$ cat src/rtl/mna_irq_agg.sv
// Interrupt aggregator for the MNA block: synchronises nine level sources, latches rising
// edges into W1C pending bits, masks them with an enable register and drives one registered
// interrupt. The register file sits on a zero-wait-state APB slave.
// Defining MNA_IRQ_AGG_CNT_EN adds a saturating event counter at offset 0x010.
module mna_irq_agg #(
  parameter int SYNC_STAGES = 2
) (
  input  logic        i_clk_peri2mna,
  input  logic        i_rstn_peri2mna,
  input  logic [8:0]  i_irq_src,
  input  logic        i_psel,
  input  logic        i_penable,
  input  logic        i_pwrite,
  input  logic [11:0] i_paddr,
  input  logic [31:0] i_pwdata,
  output logic        o_pready,
  output logic [31:0] o_prdata,
  output logic        o_pslverr,
  output logic        o_irq
);

  localparam logic [2:0] REG_RAW  = 3'd0;
  localparam logic [2:0] REG_PEND = 3'd1;
  localparam logic [2:0] REG_EN   = 3'd2;
  localparam logic [2:0] REG_STAT = 3'd3;
  localparam logic [2:0] REG_CNT  = 3'd4;

  logic [SYNC_STAGES-1:0][8:0] sync_q;
  logic [8:0]  sync_last;
  logic [8:0]  sync_d;
  logic [8:0]  evt;
  logic [8:0]  pend_q;
  logic [8:0]  en_q;
  logic [8:0]  pend_clr;
  logic        irq_q;
  logic        addr_ok;
  logic [2:0]  reg_sel;
  logic        wr_en;
  logic [15:0] cnt_rd;
  logic [31:0] rdata;
  logic        unused_pwdata;

  // NOTE: every flop, including the synchroniser chain, gets the async reset so a source held
  // high across reset release is seen as exactly one fresh rising edge.
  always_ff @(posedge i_clk_peri2mna or negedge i_rstn_peri2mna) begin
    if (!i_rstn_peri2mna) begin
      sync_q <= '0;
      sync_d <= '0;
    end else begin
      // NOTE: non-blocking assignments keep each stage reading last cycle's value.
      sync_q <= {sync_q[SYNC_STAGES-2:0], i_irq_src};
      sync_d <= sync_last;
    end
  end

  assign sync_last = sync_q[SYNC_STAGES-1];
  assign evt       = sync_last & ~sync_d;

  // Only word offsets 0x000..0x010 decode; anything else is a slave error.
  assign addr_ok = (i_paddr[1:0] == 2'b00) && (i_paddr[11:5] == 7'd0) && (i_paddr[4:2] <= REG_CNT);
  assign reg_sel = i_paddr[4:2];
  assign wr_en   = i_psel && i_penable && i_pwrite && addr_ok;

  assign pend_clr = (wr_en && reg_sel == REG_PEND) ? i_pwdata[8:0] : 9'd0;

  always_ff @(posedge i_clk_peri2mna or negedge i_rstn_peri2mna) begin
    if (!i_rstn_peri2mna) begin
      pend_q <= '0;
      en_q   <= '0;
      irq_q  <= 1'b0;
    end else begin
      // A new edge beats a simultaneous W1C so no event is ever lost.
      pend_q <= (pend_q & ~pend_clr) | evt;
      if (wr_en && reg_sel == REG_EN) en_q <= i_pwdata[8:0];
      irq_q  <= |(pend_q & en_q);
    end
  end

`ifdef MNA_IRQ_AGG_CNT_EN
  logic [15:0] cnt_q;
  logic [16:0] cnt_sum;

  function automatic logic [3:0] popcount9(input logic [8:0] v);
    logic [3:0] n;
    n = 4'd0;
    for (int i = 0; i < 9; i++) n = n + {3'd0, v[i]};
    return n;
  endfunction

  assign cnt_sum = {1'b0, cnt_q} + {13'd0, popcount9(evt)};

  always_ff @(posedge i_clk_peri2mna or negedge i_rstn_peri2mna) begin
    if (!i_rstn_peri2mna) begin
      cnt_q <= '0;
    end else if (wr_en && reg_sel == REG_CNT) begin
      cnt_q <= '0;
    end else begin
      cnt_q <= cnt_sum[16] ? 16'hFFFF : cnt_sum[15:0];
    end
  end

  assign cnt_rd = cnt_q;
`else
  assign cnt_rd = 16'd0;
`endif

  // NOTE: the default assignment first keeps this combinational mux free of latches.
  always_comb begin
    rdata = 32'd0;
    case (reg_sel)
      REG_RAW:  rdata = {23'd0, sync_last};
      REG_PEND: rdata = {23'd0, pend_q};
      REG_EN:   rdata = {23'd0, en_q};
      REG_STAT: rdata = {23'd0, pend_q & en_q};
      REG_CNT:  rdata = {16'd0, cnt_rd};
      default:  rdata = 32'd0;
    endcase
  end

  assign o_pready  = 1'b1;
  assign o_prdata  = (i_psel && !i_pwrite && addr_ok) ? rdata : 32'd0;
  assign o_pslverr = i_psel && i_penable && !addr_ok;
  assign o_irq     = irq_q;

  assign unused_pwdata = ^i_pwdata[31:9];

endmodule

$ cat config.mk
export PLATFORM = asap7
export DESIGN_NAME = mna_irq_agg
export DESIGN_NICKNAME = d
export VERILOG_FILES = /design/src/rtl/mna_irq_agg.sv
export SDC_FILE = /design/constraint.sdc
export NUM_CORES = 1
export LEC_CHECK = 0
export BUFFER_PORTS_ARGS = -buffer_cell BUFx2_ASAP7_75t_R
export CAP_MARGIN = 20
export CORE_ASPECT_RATIO = 0.7
export CORE_MARGIN = 1
export CORE_UTILIZATION = 54
export CORNER = TC
export DETAILED_ROUTE_END_ITERATION = 7
export HOLD_SLACK_MARGIN = 15.0
export PLACE_DENSITY_LB_ADDON = 0.2
export SKIP_LAST_GASP = 1
export SYNTH_ARGS = -nofsm -noshare
export SYNTH_HDL_FRONTEND = slang
export SYNTH_SLANG_ARGS = --single-unit
$ cat constraint.sdc
# times in ps, capacitances in fF
create_clock -name i_clk_peri2mna -period 430 [get_ports i_clk_peri2mna]
set_input_delay 43 -clock i_clk_peri2mna [delete_from_list [all_inputs] [get_ports i_clk_peri2mna]]
set_output_delay 43 -clock i_clk_peri2mna [all_outputs]
set_load 2 [all_outputs]
### After elaboration in Yosys (flattened, before gate mapping)

Cells that the tools add are included.

| operators by class | value |
|---|---|
| order comparisons | 1 |
| eq/ne operators | 3 |
| multiplexer cells | 3 |
| bitwise logic cells | 6 |
| reduce and logical (&&, ||, !) cells | 16 |

Operator list:

| operator | count |
|---|---|
| $pmux W9 S4 | 1 |
| $mux W32 | 1 |
| $and A9 B9 Y9 | 3 |
| $not A9 Y9 | 2 |
| $logic_and A1 B1 Y1 | 10 |
| $mux W9 | 1 |
| $or A9 B9 Y9 | 1 |
| $reduce_or A9 Y1 | 1 |
| $logic_not A7 Y1 | 1 |
| $eq A3 B2 Y1 const B | 2 |
| $eq A3 B1 Y1 const B | 1 |
| $le A3 B3 Y1 const B | 1 |
| $logic_not A3 Y1 | 1 |
| $logic_not A1 Y1 | 2 |
| $logic_not A2 Y1 | 1 |

| word-level totals | value |
|---|---|
| register bits after elaboration | 46 |
| input port bits | 58 |
| output and inout port bits | 35 |
| logic and storage cells | 35 |

### Logic depth before layout (Yosys ltp)

Gate-level depths: netlist of run 1.

| depth | value |
|---|---|
| depth in word-level cells | 9 |
| mapped depth | 5 |
| gate-level depth less buffers | 4 |

### Worst setup path after synthesis of run 1

OpenSTA, ideal clock, no wires.

| timing | value |
|---|---|
| path kind | input -> output |
| start | input i_paddr[8] |
| end | output o_prdata[0] |
| data arrival time | 180.0 ps |
| data required time | 387.0 ps |
| path slack | 207.0 ps |
| cell stages on the path | 5 |
| buffers on the path | 1 |
| cells stage by stage | OR4x1 -> NOR3x1 -> BUFx6f -> NAND3x2 -> AOI211x1 |

| between the ends | value |
|---|---|
| longest elaborated chain between the ends | 5 |

RTL lines:

| element | line | source |
|---|---|---|
| start, declared | 14 | `input logic [11:0] i_paddr,` |
| $logic_not A7 Y1 | 60 | `assign addr_ok = (i_paddr[1:0] == 2'b00) && (i_paddr[11:5] == 7'd0) && (i_paddr[4:2] <= REG_CNT);` |
| $logic_and A1 B1 Y1 (2 in a row) | 60 |  |
| $logic_and A1 B1 Y1 | 121 | `assign o_prdata = (i_psel && !i_pwrite && addr_ok) ? rdata : 32'd0;` |
| $mux W32 | 121 |  |
| end, declared | 17 | `output logic [31:0] o_prdata,` |

No other way between the ends.

### Worst setup path after layout of run 1

Ends and elaborated chain as after synthesis.

==> run_results.csv, run 1 <==
group,metric,value,unit
status,status,"completed",
sta,fmax,3.507,GHz
die,initial_core_util,57.11,%
setup_path,cp-start-kind,"input port",
setup_path,cpMostUsedCell,"BUFx2",
layout,nFillCells,289,
pwr,p_leak,24.73,nW
setup_path,slowest_stage,"OR4x1",
place,io_buffers,45,
clock_network,cts_buffers,5,
global_routing,globalRouteOverflowTotal,0,
die,rows,22,
die,die_y,8.259,µm
detailed_routing,wirelength,560,µm
clock_network,cts.path.max_buffers,2,
logic_synthesis,synth_top_area_cell,"DFFASRHQNx1",
detailed_routing,vias,2131,
sta,setup_viol,0,
logic_synthesis,syn_avg_cell_area,0.1599,µm²
sta,fin_skew,5.524,ps
global_routing,grt_pass1_vias,2143,
layout,final_layout_size_suffix_gt1_share,31.13,%
logic_synthesis,syn_inst,189,
layout,diodes,0,
setup_path,critPathMaxFanout,20,
pwr,p_int,139.1,µW
logic_synthesis,ys_seq_elements,46,
sta,worstMarginPinSlew,202.2,ps
clock_network,htree_levels,2,
setup_path,worst_r2r_path_depth,3,
setup_path,reg2reg_from,"pend_q[0]$_DFF_PN0_",
layout,fin_area,39.13,µm²
sta,hold_viol,0,
detailed_routing,routedWlPerCell,1.547,µm
setup_path,rrSetupSlack,276,ps
global_routing,grt.total_usage,8.019,%
sta,tns,0,ps
pwr,p_sw_share,28.89,%
pwr,p_seq_share,50.8,%
layout,final_common_cell,"BUFx2",
die,core,52.93,µm²
pwr,vdd_drop_max,0.002403,V
place,place_congestion,0.5060,
run,drv_cap,0,
clock_network,cts_root_buf,"BUFx2",
logic_synthesis,netlist.area_leader.share,57.69,%
setup_path,setup.worst_path.end_class,"output port",
clock_network,cts_tree,"done",
detailed_routing,drt_iter0_drc,50,
clock_network,cts_resized,0,
sta,fin_crit_sh,66.31,%
clock_network,clk-insertion-delay-late,56,ps
layout,area_delta_synth_final,29.48,%
layout,nets,376,
pwr,power_switching,56.50,µW
setup_path,worstSetupPathType,"in -> out",
detailed_routing,drtPass1Iterations,4,
setup_path,worstPathCellList,"BUFx2 -> OR4x1 -> NOR3x1 -> BUFx3 -> NAND3x2 -> AOI211x1 -> BUFx2",
setup_path,cp.required,387,ps
global_routing,grt_max_degree,47,
die,fp.dieArea,90.36,µm²
logic_synthesis,yosysUniqueCellTypes,23,
place,dpl-instance-area,35.74,µm²
detailed_routing,vias_per_cell,5.887,
sta,maxSlewViolCount,0,
logic_synthesis,synthTopCellsByArea,"DFFASRHQNx1 (58%), BUFx2 (6.5%), INVx1 (5.8%), AND3x1 (5.2%), AOI211x1 (5.2%)",
logic_synthesis,yosysSeqAreaShare,57.69,%
pwr,power_density,4998,nW/µm²
clock_network,clock-sinks,46,
min_path,min-delay-path-class,"in -> async",
logic_synthesis,synth_warnings,1,
sta,period_minus_slack,285.1,ps
clock_network,path_clk_slew,38,ps
clock_network,post-cts-setup-buffers,0,
pwr,combPwrFrac,13.7,%
sta,slew-limit-headroom,36.82,%
setup_path,r2r_end,"o_irq$_DFF_PN0_",
logic_synthesis,synth_area,30.22,µm²
die,die_w,10.94,µm
detailed_routing,route.detailed.drc,0,
detailed_routing,drtAntennaViolNets,0,
setup_path,cp_slowest_stage_delay,44,ps
place,place_hpwl,396.4,µm
layout,mostFrequentLayoutCells,"BUFx2 (86), TIEHIx1 (47), DFFASRHQNx1 (46)",
setup_path,cp.arrival,242,ps
die,pin_count,93,
global_routing,grt_pass1_wl,915,µm
pwr,clock_power_share,35.4,%
clock_network,holdBufCountCts,36,
sta,rsz0062_at_grt,"no",
[worst max path at each step]
stage / startpoint / end / slack (ps) / cells past startpoint
after CTS: i_paddr[8] / o_prdata[0] / 145 / 7
after global routing: i_paddr[8] / o_prdata[5] / 135 / 7
after floorplan: i_paddr[8] / o_prdata[0] / 207 / 5
after detailed placement: i_paddr[8] / o_prdata[6] / 145 / 7
after global placement: i_paddr[8] / o_prdata[0] / 146 / 7
final: i_paddr[8] / o_prdata[0] / 145 / 7
[flip-flops by register name, summed over array words and instances (netlist names)]
name and cells:
en_q 9, pend_q 9, sync_d 9, sync_last 9
sync_q 9, o_irq 1
[critical path, delay by kind of cell]
family | cells | cell delay (ps)
AND/OR/NAND/NOR | 3 | 92
buffers and inverters | 3 | 81
AO/OA/AOI/OAI | 1 | 23
[metrics by stage]
step	total power, mW	std cells	hold slack [ps]	utilization (%)	setup slack (ps)
finish	0.1956	362	19.50	73.94	144.9
global route	0.2017	362	18.90	73.94	134.5
CTS	0.1959	362	20.27	73.94	145.0
detailed placement	0.1238	319	46.91	67.52	145.1
global placement	0.1236	319	46.85	67.52	145.6
floorplan	0.1178	257	21.84	-	207.0
[power by group through the flow]
stage	sequential, mW	clock [mW]	combinational [mW]
2_1_floorplan	0.103	0	0.0152
3_3_place_gp	0.103	0	0.0208
3_5_place_dp	0.103	0	0.0210
4_1_cts	0.0995	0.0700	0.0264
5_1_grt	0.0996	0.0736	0.0285
6_report	0.0994	0.0693	0.0268
[metal layers]
metal  global-route usage, %  up-vias  wire (µm)
M7                         0        -          0
M5                     3.194        0         35
M3                     15.96      172        267
M2                     16.89     1114        178
M6                         0        0          0
M1                         -      791          -
M4                     3.439       54         78
[cell type report]
cell class                      count  area, µm²  share of cell area [%]
Clock buffer                        7     0.7727                   1.975
Timing Repair Buffer               82      5.992                   15.31
Tap cell                           44      1.283                   3.279
Tie cell                           70      3.062                   7.824
Multi-Input combinational cell     73      8.835                   22.58
Sequential cell                    46      17.44                   44.56
Inverter                           40      1.750                   4.471
[kinds of logic after synthesis]
kind of cell,synth area share (%)
buf+inv,12.78
flops,57.69
compound gates,19.10
simple gates,10.13
other cells,0.2894
[Yosys cell counts]
| master | count |
|---|---|
| AND3x1 | 18 |
| AND5x1 | 2 |
| AO21x1 | 9 |
| AO22x1 | 9 |
| AOI211x1 | 9 |
| BUFx2 | 27 |
| BUFx6f | 1 |
| DFFASRHQNx1 | 46 |
| INVx1 | 40 |
| NAND2x1 | 1 |
| NAND2x2 | 1 |
| NAND3x2 | 1 |
| NOR2x1 | 1 |
| NOR3x1 | 1 |
| OA21x2 | 3 |
| OA222x2 | 1 |
| OA22x2 | 3 |
| OAI22x1 | 9 |
| OR2x2 | 1 |
| OR3x1 | 1 |
| OR4x1 | 3 |
| TIEHIx1 | 1 |
| TIELOx1 | 1 |
Note: power is estimated with default switching activity, not from simulation.
==> inputs of run 2 (changes only) <==
--- a/config.mk
+++ b/config.mk
@@ -9,7 +9,7 @@
 export CAP_MARGIN = 20
 export CORE_ASPECT_RATIO = 0.7
 export CORE_MARGIN = 1
-export CORE_UTILIZATION = 54
+export CORE_UTILIZATION = 50
 export CORNER = TC
 export DETAILED_ROUTE_END_ITERATION = 7
 export HOLD_SLACK_MARGIN = 15.0
==> constraint.sdc (replaced) <==
# times in ps, capacitances in fF
create_clock -name i_clk_peri2mna -period 270 [get_ports i_clk_peri2mna]
set_input_delay 27 -clock i_clk_peri2mna [delete_from_list [all_inputs] [get_ports i_clk_peri2mna]]
set_output_delay 27 -clock i_clk_peri2mna [all_outputs]
set_load 2 [all_outputs]
==> run 2 against run 1 <==
Clock power rose by 67%. Final cell count increased by 6.6%. Wire length increased by 8.9%. Worst hold slack lost 5.1 ps. Sequential power is 59% higher. Die area up 6.3%. Count of clock-buffer cells in the layout is the same. Clock skew rose by 0.87 ps. Critical path type is now reg -> out. Critical endpoint is now o_prdata[8]. Highest routed layer unchanged.
==> run_results.csv, run 2 (synthesis gave the netlist of run 1 again) <==
group,metric,value,unit
status,status,"completed",
layout,final_layout_size_suffix_gt1_share,35.59,%
clock_network,cts_buffers,5,
clock_network,htree_levels,2,
detailed_routing,route.detailed.drc,0,
global_routing,grt.total_usage,8.221,%
pwr,vdd_drop_max,0.004043,V
sta,maxSlewViolCount,0,
setup_path,slowest_stage,"DFFASRHQNx1",
sta,slew-limit-headroom,34.11,%
clock_network,clock-sinks,46,
pwr,power_switching,96.00,µW
pwr,p_seq_share,49.0,%
setup_path,worstSetupPathType,"reg -> out",
sta,period_minus_slack,237.1,ps
sta,worstMarginPinSlew,210.8,ps
layout,area_delta_synth_final,34.97,%
detailed_routing,wl_m2,196,µm
detailed_routing,wirelength,610,µm
pwr,power,322.8,µW
setup_path,cp.required,243,ps
die,rows,23,
setup_path,cp.arrival,210,ps
min_path,min-delay-path-class,"in -> async",
detailed_routing,drt_iter0_drc,71,
die,fp.dieArea,96.03,µm²
clock_network,path_clk_slew,42,ps
detailed_routing,vias,2243,
pwr,clock_power_share,36.0,%
detailed_routing,vias_per_cell,5.811,
setup_path,cp-start-kind,"flip-flop",
sta,rsz0062_at_grt,"no",
sta,fmax,4.218,GHz
place,place_hpwl,420.1,µm
die,pin_count,93,
layout,nets,397,
sta,fin_skew,6.390,ps
global_routing,grt_pass1_wl,986,µm
detailed_routing,wl_m3,301,µm
detailed_routing,wl_m4,80,µm
die,die_w,11.29,µm
setup_path,critPathMaxFanout,3,
setup_path,cp_slowest_stage_delay,77,ps
setup_path,cp_top_family,"flip-flops",
sta,fin_crit_sh,87.81,%
detailed_routing,drtPass1Iterations,4,
setup_path,path_buf_inv,1,
sta,tns,0,ps
pwr,p_sw_share,29.74,%
clock_network,cts_tree,"done",
pwr,p_leak,26.24,nW
place,io_buffers,45,
layout,final_common_cell,"BUFx2",
clock_network,cts.path.max_buffers,2,
die,core,57.34,µm²
layout,diodes,0,
setup_path,setup.worst_path.end_class,"output port",
run,drv_cap,0,
pwr,p_int,226.7,µW
sta,worst_slack,32.91,ps
sta,setup_viol,0,
global_routing,globalRouteOverflowTotal,0,
clock_network,cts_root_buf,"BUFx2",
detailed_routing,drtAntennaViolNets,0,
detailed_routing,routedWlPerCell,1.580,µm
die,die_y,8.504,µm
pwr,power_density,7912,nW/µm²
setup_path,worstPathCellList,"AO22x1 -> AOI211x1 -> BUFx2",
global_routing,grt_max_degree,47,
global_routing,grt_pass1_vias,2240,
clock_network,clk-insertion-delay-late,57,ps
sta,hold_viol,0,
place,place_congestion,0.4944,
clock_network,cts_resized,0,
layout,mostFrequentLayoutCells,"BUFx2 (107), TIEHIx1 (47), DFFASRHQNx1 (46)",
die,initial_core_util,52.71,%
layout,utilization,71.14,%
clock_network,post-cts-setup-buffers,0,
place,pre_cts_ws,41.40,ps
pwr,combPwrFrac,14.9,%
run 2: final timing paths:
| kind | start | endpoint | slack [ps] | cells after the start |
|---|---|---|---|---|
| worst min-delay path | i_rstn_peri2mna | sync_d[1]$_DFF_PN0_ | 14 | 2 |
| max in group asynchronous | i_rstn_peri2mna | sync_last[0]$_DFF_PN0_ | 205 | 2 |
| min in group i_clk_peri2mna | i_pwdata[8] | en_q[8]$_DFFE_PN0P_ | 22 | 4 |
| worst max-delay path | pend_q[8]$_DFF_PN0_ | o_prdata[8] | 33 | 3 |
| worst min register to register | sync_q[3]$_DFF_PN0_ | sync_last[3]$_DFF_PN0_ | 42 | 1 |
| worst max register to register | pend_q[5]$_DFF_PN0_ | o_irq$_DFF_PN0_ | 112 | 3 |
run 2: through the flow:
step / hold WS (ps) / instance area (µm²) / instances
finish: 14.40 / 40.79 / 386
global route: 19.01 / 40.79 / 386
CTS: 15.16 / 40.65 / 384
detailed placement: 32.47 / 35.79 / 321
global placement: 32.35 / 35.79 / 321
floorplan: 5.837 / 33.20 / 257
run 2: routing by layer:
metal  global-route usage, %  share of wire [%]  vias up
M1                         -                  -      834
M2                     16.00                 32     1181
M3                     17.46                 49      180
M4                     3.891                 13       48
M5                     2.872                5.2        0
M6                         0                  0        0
M7                         0                  0        -
run 2: what timing repair did:
item / 4_1_cts / 5_1_grt
hold endpoints to repair: 73 / 2
endpoints found under the setup margin: 0 / 0
hold buffers: 55 / 2
run 2: area by class of cell:
cell class | instances | area, µm²
fillers | 294 | 16.55
multi-input cells | 73 | 8.835
repair buffers | 103 | 7.523
flip-flops and latches | 46 | 17.44
inverters | 40 | 1.750
clock buffers | 7 | 0.7727
tie cells | 70 | 3.062
clock inverters | 1 | 0.07290
well taps | 46 | 1.341
run 2: power groups by stage:
stage / registers (mW) / clock network [mW] / logic [mW]
3_3_place_gp: 0.164 / 0 / 0.0333
4_1_cts: 0.158 / 0.117 / 0.0467
3_5_place_dp: 0.164 / 0 / 0.0336
2_1_floorplan: 0.163 / 0 / 0.0242
5_1_grt: 0.159 / 0.122 / 0.0510
6_report: 0.158 / 0.116 / 0.0482
==> inputs of run 3 (changes only) <==
==> constraint.sdc (replaced) <==
# times in ps, capacitances in fF
create_clock -name i_clk_peri2mna -period 270 [get_ports i_clk_peri2mna]
set_input_delay 27 -clock i_clk_peri2mna [delete_from_list [all_inputs] [get_ports i_clk_peri2mna]]
set_output_delay 27 -clock i_clk_peri2mna [all_outputs]
set_load 5 [all_outputs]
==> run 3 against run 2 <==
Register-to-register slack about the same. First-iteration DRC count decreased by 27%. Power decreased by 3.2%. Critical path depth unchanged. Design area decreased by 0.39%. Worst hold slack got worse by 0.64 ps. Worst setup slack got worse by 7.8 ps. Critical path type unchanged.
==> run_results.csv, run 3 (synthesis gave the netlist of run 1 again) <==
group,metric,value,unit
status,status,"completed",
setup_path,setup.worst_path.end_class,"output port",
setup_path,cp.required,243,ps
die,core,57.34,µm²
global_routing,grt_pass1_vias,2197,
pwr,p_leak,25.94,nW
detailed_routing,drtAntennaViolNets,0,
pwr,power_density,7689,nW/µm²
setup_path,worstSetupPathType,"reg -> out",
clock_network,cts_tree,"done",
clock_network,post-cts-setup-buffers,0,
setup_path,r2r_end,"o_irq$_DFF_PN0_",
global_routing,grt_max_degree,47,
detailed_routing,drt_iter0_drc,52,
die,initial_core_util,52.71,%
setup_path,critPathMaxFanout,3,
detailed_routing,route.detailed.drc,0,
detailed_routing,wl_m2,210,µm
place,place_hpwl,417.7,µm
global_routing,grt.total_usage,8.150,%
die,pin_count,93,
detailed_routing,drtPass1Iterations,3,
sta,fin_crit_sh,90.68,%
min_path,min-delay-path-class,"in -> async",
sta,rsz0062_at_grt,"no",
sta,maxSlewViolCount,0,
layout,nets,397,
layout,final_layout_size_suffix_gt1_share,35.59,%
global_routing,globalRouteOverflowTotal,0,
detailed_routing,vias_per_cell,5.736,
layout,area_delta_synth_final,34.44,%
clock_network,htree_levels,2,
layout,fin_area,40.63,µm²
detailed_routing,wirelength,610,µm
setup_path,rrSetupSlack,112,ps
setup_path,reg2reg_from,"pend_q[5]$_DFF_PN0_",
setup_path,cp.arrival,218,ps
sta,slew-limit-headroom,33.75,%
layout,diodes,0,
clock_network,path_clk_slew,43,ps
clock_network,cts_root_buf,"BUFx2",
detailed_routing,wl_m4,71,µm
setup_path,crit_end,"o_prdata[7]",
sta,period_minus_slack,244.8,ps
layout,final_common_cell,"BUFx2",
clock_network,cts.path.max_buffers,2,
die,die_y,8.504,µm
clock_network,clock-sinks,46,
detailed_routing,vias,2214,
sta,tns,0,ps
place,place_congestion,0.4944,
place,io_buffers,45,
sta,hold_viol,0,
sta,fin_skew,5.997,ps
detailed_routing,wl_m3,287,µm
sta,worstMarginPinSlew,212.0,ps
global_routing,grt_pass1_wl,972,µm
die,fp.dieArea,96.03,µm²
run,drv_cap,0,
die,rows,23,
sta,fmax,4.084,GHz
setup_path,cp-start-kind,"flip-flop",
sta,setup_viol,0,
clock_network,cts_resized,0,
clock_network,cts_buffers,5,
detailed_routing,routedWlPerCell,1.580,µm
layout,mostFrequentLayoutCells,"BUFx2 (107), TIEHIx1 (47), DFFASRHQNx1 (46)",
clock_network,clk-insertion-delay-late,57,ps
place,dpl-instance-area,35.79,µm²
clock_network,holdBufCountCts,54,
pwr,vdd_drop_max,0.003833,V
setup_path,crit_start,"pend_q[7]$_DFF_PN0_",
setup_path,worst_r2r_path_depth,3,
layout,nFillCells,300,
die,die_w,11.29,µm
## run 3: per-layer routing
| metal | track usage, % | part of all wire [%] | vias to the layer above |
|---|---|---|---|
| M1 | - | - | 834 |
| M2 | 16.36 | 34 | 1165 |
| M3 | 16.85 | 47 | 167 |
| M4 | 3.591 | 12 | 48 |
| M5 | 3.196 | 6.4 | 0 |
| M6 | 0 | 0 | 0 |
| M7 | 0 | 0 | - |
## run 3: how the worst min path moves through the flow
stage               startpoint                   to  slack [ps]  depth (start not counted)
6_report       i_rstn_peri2mna  sync_d[1]$_DFF_PN0_          14                          2
5_1_grt            i_pwdata[8]  en_q[8]$_DFFE_PN0P_          18                          4
4_1_cts            i_pwdata[2]  en_q[2]$_DFFE_PN0P_          15                          4
3_5_place_dp      i_irq_src[1]  sync_q[1]$_DFF_PN0_          32                          1
3_3_place_gp      i_irq_src[8]  sync_q[8]$_DFF_PN0_          32                          1
2_1_floorplan  i_rstn_peri2mna  en_q[0]$_DFFE_PN0P_           6                          0
## run 3: cell type report
cell class | instances | area, µm² | share of cell area, %
Clock inverter | 2 | 0.1458 | 0.3588
Timing Repair Buffer | 103 | 7.523 | 18.51
Clock buffer | 6 | 0.5395 | 1.328
Tap cell | 46 | 1.341 | 3.301
Inverter | 40 | 1.750 | 4.306
Sequential cell | 46 | 17.44 | 42.91
Multi-Input combinational cell | 73 | 8.835 | 21.74
Tie cell | 70 | 3.062 | 7.535
## run 3: metrics by stage
step	hold slack [ps]	utilization (%)	std cells	setup slack, ps	total power [mW]
after floorplan	5.837	-	257	61.25	0.1946
after global placement	32.35	62.42	321	44.35	0.2039
after detailed placement	32.47	62.42	321	41.69	0.2043
after CTS	15.20	70.48	383	24.09	0.3117
after global routing	18.46	70.86	386	14.79	0.3211
final	13.77	70.86	386	25.15	0.3124
## run 3: report_power, final
part / internal [mW] / switching [mW]
registers: 0.155 / 0.00363
clock network: 0.0345 / 0.0647
logic: 0.0207 / 0.0343
## run 3: critical path, cell delays in order, from the launching register on
cell         delay (ps)
DFFASRHQNx1          77
AO22x1               36
AOI211x1             16
BUFx2                32
